**src/rtl/inequality_cmp_pkg.sv**
```systemverilog
// Shared constants and result type for the inequality comparator.
package inequality_cmp_pkg;

  localparam int unsigned RES_W  = 3;
  localparam int unsigned GT_BIT = 2;
  localparam int unsigned EQ_BIT = 1;
  localparam int unsigned LT_BIT = 0;

  typedef logic [RES_W-1:0] cmp_result_t;

  localparam cmp_result_t CMP_NONE = 3'b000;

endpackage

```
**src/rtl/inequality_core.sv**
```systemverilog
// Combinational one-hot magnitude compare of a against b.
// INEQUALITY_CMP_SIGNED_EN selects two's-complement compare; default is unsigned.
module inequality_core
  import inequality_cmp_pkg::*;
#(
  parameter int unsigned WIDTH = 4
) (
  input  logic [WIDTH-1:0] a,
  input  logic [WIDTH-1:0] b,
  output cmp_result_t      res
);

  always_comb begin
    res = CMP_NONE;
`ifdef INEQUALITY_CMP_SIGNED_EN
    res[GT_BIT] = $signed(a) >  $signed(b);
    res[EQ_BIT] = a == b;
    res[LT_BIT] = $signed(a) <  $signed(b);
`else
    res[GT_BIT] = a >  b;
    res[EQ_BIT] = a == b;
    res[LT_BIT] = a <  b;
`endif
  end

endmodule

```
**src/rtl/inequality_cmp.sv**
```systemverilog
// Registered comparator: classifies num against a loadable threshold, 1-cycle latency.
// Optional build macro: INEQUALITY_CMP_SIGNED_EN (signed compare inside inequality_core).
module inequality_cmp
  import inequality_cmp_pkg::*;
#(
  parameter int unsigned WIDTH          = 4,
  parameter int unsigned THRESH_DEFAULT = 8
) (
  input  logic             clk,
  input  logic             rst_n,
  input  logic             num_valid,
  input  logic [WIDTH-1:0] num,
  input  logic             thr_load,
  input  logic [WIDTH-1:0] thr_in,
  output logic             out_valid,
  output logic [2:0]       out,
  output logic [WIDTH-1:0] thr
);

  localparam logic [WIDTH-1:0] THR_RST = WIDTH'(THRESH_DEFAULT);

  cmp_result_t      res_c;
  cmp_result_t      out_d, out_q;
  logic             out_valid_d, out_valid_q;
  logic [WIDTH-1:0] thr_d, thr_q;

  // Compare always uses the threshold held before this edge.
  inequality_core #(
    .WIDTH (WIDTH)
  ) u_core (
    .a   (num),
    .b   (thr_q),
    .res (res_c)
  );

  always_comb begin
    out_d       = out_q;
    out_valid_d = 1'b0;
    thr_d       = thr_q;
    if (num_valid) begin
      out_d       = res_c;
      out_valid_d = 1'b1;
    end
    if (thr_load) begin
      thr_d = thr_in;
    end
  end

  always_ff @(posedge clk) begin
    if (!rst_n) begin
      out_q       <= CMP_NONE;
      out_valid_q <= 1'b0;
      thr_q       <= THR_RST;
    end else begin
      out_q       <= out_d;
      out_valid_q <= out_valid_d;
      thr_q       <= thr_d;
    end
  end

  assign out       = out_q;
  assign out_valid = out_valid_q;
  assign thr       = thr_q;

endmodule

```
**config.mk**
```make
export PLATFORM = ihp-sg13g2
export DESIGN_NAME = inequality_cmp
export DESIGN_NICKNAME = d
export VERILOG_FILES = /design/src/rtl/inequality_cmp_pkg.sv /design/src/rtl/inequality_core.sv /design/src/rtl/inequality_cmp.sv
export SDC_FILE = /design/constraint.sdc
export NUM_CORES = 1
export LEC_CHECK = 0
export BUFFER_PORTS_ARGS = -buffer_cell sg13g2_buf_2
export CORE_AREA = 35 35 98 101
export DETAILED_ROUTE_END_ITERATION = 7
export DIE_AREA = 0 0 133 136
export GPL_TIMING_DRIVEN = 0
export PLACE_DENSITY = 0.48
export SYNTH_ARGS = -nofsm -noshare
export SYNTH_HDL_FRONTEND = slang
export SYNTH_HIERARCHICAL = 1
export SYNTH_SLANG_ARGS = --single-unit
```
**constraint.sdc**
```tcl
create_clock -name clk -period 1.3 [get_ports clk]
set_clock_uncertainty 0.2 [all_clocks]
set_input_delay 0.13 -clock clk [delete_from_list [all_inputs] [get_ports clk]]
set_output_delay 0.13 -clock clk [all_outputs]
set_load 0.05 [all_outputs]
```
=== After elaboration in Yosys (flattened, before gate mapping) ===
Index checks and enable logic that the tools add are counted.

* Flip-flop bits (word level): 8
* Input bits: 12
* Logic and storage cells: 7

* Magnitude comparators: 2
* Eq/ne operators: 1
* Multiplexer cells: 1

{| class="wikitable"
|+ Operator list
! kind !! count
|-
| $eq 4x4->1 || 1
|-
| $gt 4x4->1 || 1
|-
| $lt 4x4->1 || 1
|-
| $mux 1 || 1
|}

=== Depth between registers and ports, before layout ===
Gate-level depths: netlist of run 1.

* Depth in word-level cells: 1
* Gate-level depth with buffers: 6
* Gate-level depth less buffers: 6

=== Modules after synthesis ===
The synthesis of run 1 kept the hierarchy.

{| class="wikitable"
|+ By module, submodules not included
! module !! instances !! cells each !! area each (um^2) !! seq. area each (um^2)
|-
| inequality_cmp || 1 || 25 || 596.9 || 391.9
|-
| inequality_core || 1 || 21 || 208.7 || 0.0
|}

=== Least setup slack after synthesis of run 1 ===
OpenSTA, ideal clock, no wires.

* Path type: reg2reg
* From: reg thr_q[3] (netlist: thr[3])
* To: reg out_q[0] (netlist: out[0])
* Setup time: 0.117 ns
* Data arrival time: 0.977 ns
* Setup slack: 0.006 ns
* Cell stages (with the launch flop): 7
* Path buffers: 0
* Period minus slack after synthesis: 1.294 ns
* Cell sequence: dfrbpq_1 -> xnor2_1 -> nand3_1 -> a21o_1 -> and2_1 -> mux2_1 -> and2_1

* Cells in the longest elaborated chain, start to end: 1

{| class="wikitable"
|+ Ends and longest elaborated chain
! element !! RTL line !! RTL
|-
| start, declared || inequality_cmp.sv:25 || <nowiki>logic [WIDTH-1:0] thr_d, thr_q;</nowiki>
|-
| start signal, assigned || inequality_cmp.sv:57 || <nowiki>thr_q <= thr_d;</nowiki>
|-
| $lt 4x4->1 || inequality_core.sv:22 || <nowiki>res[LT_BIT] = a < b;</nowiki>
|-
| via res_c[0] || inequality_cmp.sv:22 || <nowiki>cmp_result_t res_c;</nowiki>
|-
| end signal, assigned || inequality_cmp.sv:55 || <nowiki>out_q <= out_d;</nowiki>
|-
| end, declared || inequality_cmp.sv:23 || <nowiki>cmp_result_t out_d, out_q;</nowiki>
|}

The timed path passes the listed nets, and every way through them passes these cells.
A chain may end at the register's enable or synchronous reset.

==> results.toml, run 1 <==
[detailed_routing]
routed-wl-metal3_um = 1000
drc = 0
vias = 382
wl_per_cell_um = 25.6
wl_metal4_um = 14
viasPerCell = 4.78
drt_first_pass_iters = 2
ant_nets = 0
totalWireLength_um = 2050
wl_metal2_um = 1030
dr.first_iter.drc_count = 13

[global_routing]
grt_usage = 0.0154
overflow = 0
grt_pass1_wl_um = 2820
antenna_found_initial = 0
grt_start_max_net_pins = 9
grt_pass1_vias = 436

[critical_path]
arrival_ns = 1.06
required_ns = 1.14
end_kind = "flip-flop"
worstSetupStartpointType = "input port"
cp_max_fo = 1
crit_type = "in -> reg"

[floorplanning]
rows = 16
taps = 0
start_util = 0.212
die_y_um = 136
die_w_um = 133
num_io_pins = 20
die_area_sq_um = 18100
core-area_sq_um = 3800

[cts]
clockRootBuffer = "buf_2"
path_clk_slew_ns = 0.05
clk_latency_ns = 0.15
htreeDepth = 1
cts.path.max_buffers = 2
cts_made_buffers = 3
clock_sinks = 8
tritoncts = "done"
postCtsSetupRepairBufs = 0

[timing]
rsz0062_at_grt = "false"
finalHoldViolCount = 0
slew_violations = 0
final.min_clock_period_ns = 1.23
maxSlewHeadroom = 0.948
worstMarginPinSlew_ns = 0.131
setup_viol = 0
setup_tns_ns = 0
hold-worst-slack_ns = 0.0375
fmax_ghz = 0.815
fin_crit_sh = 0.944
drv_fanout = 0

[place]
gp_congestion = 0.517
port_buffers = 19
dp.cells = 72

[synth]
syn-mean-instance-area_sq_um = 17.5
ys_types = 19
ys_seq_elements = 8
synth_top_area_cell = "dfrbpq_1"
netlist.area_leader.share = 0.486
seq_area_frac_synth = 0.486
synth_warnings = 4
synth_cells = 46
synth_area_leaders = "dfrbpq_1, mux2_1, and2_1, a21oi_1, nand2b_1"
syn_area_sq_um = 806

[pwr]
switching_share = 0.209
p_leak_nw = 169
seq_power_share = 0.628
p_per_area_nw_per_um2 = 496
pwr-share-clk = 0.177
peakVddDrop_mv = 1.92
switchingPower_uw = 118
share_comb_of_total_power = 0.195
internal_power_uw = 446

[min_path]
hp-class = "in -> reg"

[finish]
areaGrowthSynthToFinish_pct = 41.2
drive_above_1_share = 0.300
layout_commonest_cell = "buf_2"
layout.nets = 94
mostFrequentLayoutCells = "buf_2, and2_1, dfrbpq_1, tiehi, mux2_1"
fin_cells = 80
diodes = 0

[job]
maxCapViolCount = 0

[outcome]
status = "finished, final reports clean"
[area by class of cell]
cell class / count / area (sq um)
multi-input cells: 35 / 396
repair buffers: 24 / 254
tie cells: 8 / 58.1
clock buffers: 3 / 27.2
fillers: 275 / 2670
flip-flops and latches: 8 / 392
inverters: 2 / 10.9
[routing by layer]
layer / track usage / share of wire / vias to the layer above
Metal1: - / - / 220
Metal2: 0.0332 / 0.50 / 158
Metal3: 0.0287 / 0.49 / 4
Metal4: 0 / 0.0068 / 0
Metal5: 0 / 0 / -
[worst paths after layout]
check,startpoint,cells after the start,endpoint,slack (ns)
setup / recovery,thr_in[3],5,thr[3],0.07
hold / removal,thr_in[2],3,thr[2],0.04
setup reg to reg,thr[3],6,out[0],0.10
hold reg to reg,out[1],2,out[1],0.19
[power by group through the flow]
stage               Sequential, mW  Clock (mW)  Combinational (mW)
detailed placement           0.359           0               0.101
global route                 0.355       0.113               0.118
CTS                          0.354       0.102               0.111
floorplan                    0.381           0              0.0423
finish                       0.354       0.100               0.110
global placement             0.358           0               0.101
[cell usage after synthesis (all sizes together)]
master / instances
and2: 8
dfrbpq: 8
mux2: 6
nand2b: 4
a21oi: 3
a21o: 2
inv: 2
nand2: 2
nand3: 2
nor2b: 2
nor2: 1
nor4: 1
o21ai: 1
or2: 1
tiehi: 1
xnor2: 1
xor2: 1
[per-stage QoR]
step           utilization  worst slack, ns  cell area, sq um  total power [mW]
2_1_floorplan            -          0.00611               856             0.424
3_5_place_dp         0.271            0.103              1030             0.460
3_3_place_gp         0.271            0.108              1030             0.459
6_report             0.299           0.0732              1140             0.564
4_1_cts              0.299           0.0806              1140             0.567
5_1_grt              0.299           0.0368              1140             0.586
[worst max-delay path, cell delays in order]
cell	delay, ns
dlygate4sd3_1	0.36
buf_2	0.08
nand2_1	0.03
nand3_1	0.08
dlygate4sd3_1	0.39
[registers in the layout (all words and copies together) (netlist names)]
register and cells:
out_valid 1, out 3, thr 4
[what timing repair did]
item / in CTS / in global routing
endpoints found under the hold margin: 8 / 0
hold buffers: 5 / 0
setup endpoints to repair: 0 / 0
gates resized for setup: 0 / 0
[logic make-up after synthesis]
kind of cell | count (synthesis) | synth area share
simple gates | 21 | 0.243
flops | 8 | 0.486
compound gates | 6 | 0.0766
mux | 6 | 0.135
xor+xnor | 2 | 0.0360
buf+inv | 2 | 0.0135
other cells | 1 | 0.00901
Power figures use the tool's default switching activity.
==> run 2: changes to the inputs <==
--- a/config.mk
+++ b/config.mk
@@ -10,6 +10,7 @@
 export DETAILED_ROUTE_END_ITERATION = 7
 export DIE_AREA = 0 0 133 136
 export GPL_TIMING_DRIVEN = 0
+export HOLD_SLACK_MARGIN = 0.05
 export PLACE_DENSITY = 0.48
 export SYNTH_ARGS = -nofsm -noshare
 export SYNTH_HDL_FRONTEND = slang
==> run 2 against run 1 <==
Flip-flop and latch count is the same. Clock power about the same. Sequential power barely moved. Power is 0.63% higher. Largest cell class unchanged.
==> results.toml, run 2 (synthesis gave the netlist of run 1 again) <==
[critical_path]
required_ns = 1.14
cpPeakStageDelay_ns = 0.38
end_kind = "flip-flop"
critical_path_cell_count = 4
cp_max_fo = 8
cp-startpoint = "rst_n"
crit_buf_inv = 3
ff2ff_path_depth = 6
cpLargestDelayFamily = "buffers and inverters"
arrival_ns = 1.07
worstSetupStartpointType = "input port"
crit_type = "in -> reg"
timing.rr.start = "thr[3]"
path_cells = "dlygate4sd3_1, buf_2, and2_1, dlygate4sd3_1"
cpMaxStageDelayCell = "dlygate4sd3_1"
cp_common_cell = "dlygate4sd3_1"

[detailed_routing]
wl_metal2_um = 1040
drt_first_pass_iters = 4
vias = 395
totalWireLength_um = 2060
wl_metal4_um = 6
routed-wl-metal3_um = 1010
ant_nets = 0
dr.first_iter.drc_count = 11
viasPerCell = 4.76
drc = 0
wl_per_cell_um = 24.8

[pwr]
seq_power_share = 0.624
internal_power_uw = 450
total_power_uw = 568
switching_share = 0.206
pwr-share-clk = 0.174
p_per_area_nw_per_um2 = 478
switchingPower_uw = 117
p_leak_nw = 168
peakVddDrop_mv = 1.92
share_comb_of_total_power = 0.203

[timing]
finalHoldViolCount = 0
worstMarginPinSlew_ns = 0.128
fin_crit_sh = 0.948
maxSlewHeadroom = 0.949
fmax_ghz = 0.812
final.min_clock_period_ns = 1.23
setup_viol = 0
setup_tns_ns = 0
rsz0062_at_grt = "false"
final.setup.worst_slack_ns = 0.0681
drv_fanout = 0
hold-worst-slack_ns = 0.0584
slew_violations = 0

[finish]
layout.nets = 97
mostFrequentLayoutCells = "buf_2, and2_1, dlygate4sd3_1, dfrbpq_1, tiehi"
largest_reg_flops = 4
areaGrowthSynthToFinish_pct = 47.3
stdcell_area_sq_um = 1190
diodes = 0
layout_commonest_cell = "buf_2"
drive_above_1_share = 0.289

[cts]
htreeDepth = 1
clockRootBuffer = "buf_2"
tritoncts = "done"
cts.path.max_buffers = 2
path_clk_slew_ns = 0.05
cts_resized = 0
clock_sinks = 8
clk_latency_ns = 0.15
postCtsSetupRepairBufs = 0
cts_made_buffers = 3

[place]
gp_congestion = 0.517
port_buffers = 19
dpl_cell_area_sq_um = 1030
place_worst_setup_slack_ns = 0.103

[min_path]
hp-start = "thr_load"
hp-class = "in -> reg"
hold_path_depth = 3

[global_routing]
grt_pass1_wl_um = 2890
antenna_found_initial = 0
grt_start_max_net_pins = 9
grt_pass1_vias = 451
grt_usage = 0.0156
overflow = 0

[floorplanning]
taps = 0
num_io_pins = 20
start_util = 0.212
die_y_um = 136
die_area_sq_um = 18100
rows = 16
die_w_um = 133
core-area_sq_um = 3800

[outcome]
status = "finished, final reports clean"

[job]
maxCapViolCount = 0
[run 2: through the flow]
stage	cells	util
after floorplan	53	-
after global placement	72	0.271
after detailed placement	72	0.271
after CTS	83	0.312
after global routing	83	0.312
final	83	0.312
[run 2: worst reg2reg max path, delay by kind of cell, from the launching register on]
family           cells  stage delay, ns
AND/OR/NAND/NOR      3            0.30
multiplexers         1            0.12
AO/OA/AOI/OAI        1            0.14
XOR/XNOR             1            0.11
flip-flops           1            0.23
[run 2: layout make-up]
cell class              count  area, sq um
flip-flops and latches      8          392
repair buffers             27          303
tie cells                   8         58.1
inverters                   2         10.9
fillers                   270         2620
clock buffers               3         27.2
multi-input cells          35          396
[run 2: repair_timing]
item / CTS / global route
hold buffers: 8 / 0
hold endpoints to repair: 8 / 0
setup endpoints to repair: 0 / 0
[run 2: final timing paths]
kind,endpoint,slack (ns)
max,out_valid,0.07
min,thr[3],0.06
max reg2reg,out[0],0.10
min reg2reg,thr[3],0.17
[run 2: power by group through the flow]
stage               Clock, mW  Combinational, mW  Sequential, mW
floorplan                   0             0.0423           0.381
global placement            0              0.101           0.358
detailed placement          0              0.101           0.359
CTS                     0.102              0.116           0.354
global route            0.113              0.123           0.355
finish                 0.0986              0.115           0.354
[run 2: routing by layer]
layer	global-route usage	part of all wire	vias to the layer above
Metal1	-	-	226
Metal2	0.0345	0.51	167
Metal3	0.0285	0.49	2
Metal4	0	0.0029	0
Metal5	0	0	-
==> run 3: changes to the inputs <==
--- a/config.mk
+++ b/config.mk
@@ -11,7 +11,6 @@
 export DIE_AREA = 0 0 133 136
 export GPL_TIMING_DRIVEN = 0
 export HOLD_SLACK_MARGIN = 0.05
-export PLACE_DENSITY = 0.48
 export SYNTH_ARGS = -nofsm -noshare
 export SYNTH_HDL_FRONTEND = slang
 export SYNTH_HIERARCHICAL = 1
==> run 3 against run 2 <==
Sequential power is essentially flat. Die area is the same. Via count grew 1.0%. First-iteration DRC count grew 91%. Worst setup slack gained 0.0063 ns. Critical path type unchanged.
==> results.toml, run 3 (synthesis gave the netlist of run 1 again) <==
[pwr]
p_per_area_nw_per_um2 = 477
total_power_uw = 566
p_leak_nw = 168
peakVddDrop_mv = 4.32

[finish]
largest_reg_flops = 4
layout_commonest_cell = "buf_2"
mostFrequentLayoutCells = "buf_2, and2_1, dlygate4sd3_1, dfrbpq_1, tiehi"
layout.nets = 97
drive_above_1_share = 0.289
diodes = 0
areaGrowthSynthToFinish_pct = 47.3
fin_cells = 83
nFillCells = 267
multiInputGateArea_sq_um = 396
stdcell_area_sq_um = 1190
regArea_sq_um = 392
fin_util = 0.312

[critical_path]
required_ns = 1.14
crit_type = "in -> reg"
arrival_ns = 1.06
r2r_slack_ns = 0.11
end_kind = "flip-flop"
worstSetupStartpointType = "input port"
cp_max_fo = 8

[place]
dpl_cell_area_sq_um = 1030
place_worst_setup_slack_ns = 0.109
port_buffers = 19
dp.cells = 72
gp_congestion = 0.493

[floorplanning]
start_util = 0.212
core-area_sq_um = 3800
rows = 16
die_w_um = 133
taps = 0
num_io_pins = 20
die_y_um = 136
die_area_sq_um = 18100

[timing]
fmax_ghz = 0.816
setup_tns_ns = 0
finalHoldViolCount = 0
setup_viol = 0
slew_violations = 0
final.setup.worst_slack_ns = 0.0744
drv_fanout = 0
final.min_clock_period_ns = 1.23
hold-worst-slack_ns = 0.0631
rsz0062_at_grt = "false"
worstMarginPinSlew_ns = 0.153
fin_crit_sh = 0.943
maxSlewHeadroom = 0.939

[detailed_routing]
wl_metal2_um = 1060
viasPerCell = 4.81
vias = 399
drt_first_pass_iters = 4
wl_metal4_um = 16
drc = 0
routed-wl-metal3_um = 951
totalWireLength_um = 2030
dr.first_iter.drc_count = 21
wl_per_cell_um = 24.5
ant_nets = 0

[cts]
cts_made_buffers = 3
cts.path.max_buffers = 2
clockRootBuffer = "buf_2"
tritoncts = "done"
clock_sinks = 8
htreeDepth = 1
clk_latency_ns = 0.15
path_clk_slew_ns = 0.05

[global_routing]
grt_usage = 0.0165
grt_pass1_vias = 445
antenna_found_initial = 0
overflow = 0
grt_pass1_wl_um = 2940
grt_start_max_net_pins = 9

[outcome]
status = "finished, final reports clean"

[job]
maxCapViolCount = 0

[min_path]
hp-class = "in -> reg"
run 3: cell counts in the layout (fill, tap and decap cells not counted):
Identical to the previous run, type by type.
run 3: timing repair:
item / in CTS / in global routing
gates resized for setup: 0 / 0
setup buffers: 0 / 0
hold buffers: 8 / 0
endpoints found under the hold margin: 8 / 0
run 3: report_power, final:
group          switching [mW]  total (mW)  internal [mW]
Combinational          0.0561       0.115         0.0584
Sequential            0.00774       0.354          0.347
Clock                  0.0509      0.0966         0.0456
run 3: final cells by class:
| cell class | instances | share of cell area |
|---|---|---|
| Clock buffer | 3 | 0.0229 |
| Timing Repair Buffer | 27 | 0.255 |
| Inverter | 2 | 0.00917 |
| Multi-Input combinational cell | 35 | 0.333 |
| Tie cell | 8 | 0.0489 |
| Sequential cell | 8 | 0.330 |
run 3: critical path, stage by stage:
cell	delay, ns
dlygate4sd3_1	0.36
buf_2	0.12
and2_1	0.09
dlygate4sd3_1	0.36
run 3: layer usage:
metal	GRT usage	vias to the layer above	share of wire
Metal1	-	226	-
Metal2	0.0375	169	0.52
Metal3	0.0295	4	0.47
Metal4	0	0	0.0079
Metal5	0	-	0
run 3: final timing paths:
| check | startpoint | end | cells after the start |
|---|---|---|---|
| max | rst_n | out_valid | 4 |
| min | thr_load | thr[3] | 3 |
| max reg2reg | thr[3] | out[1] | 5 |
| min reg2reg | thr[3] | thr[3] | 2 |
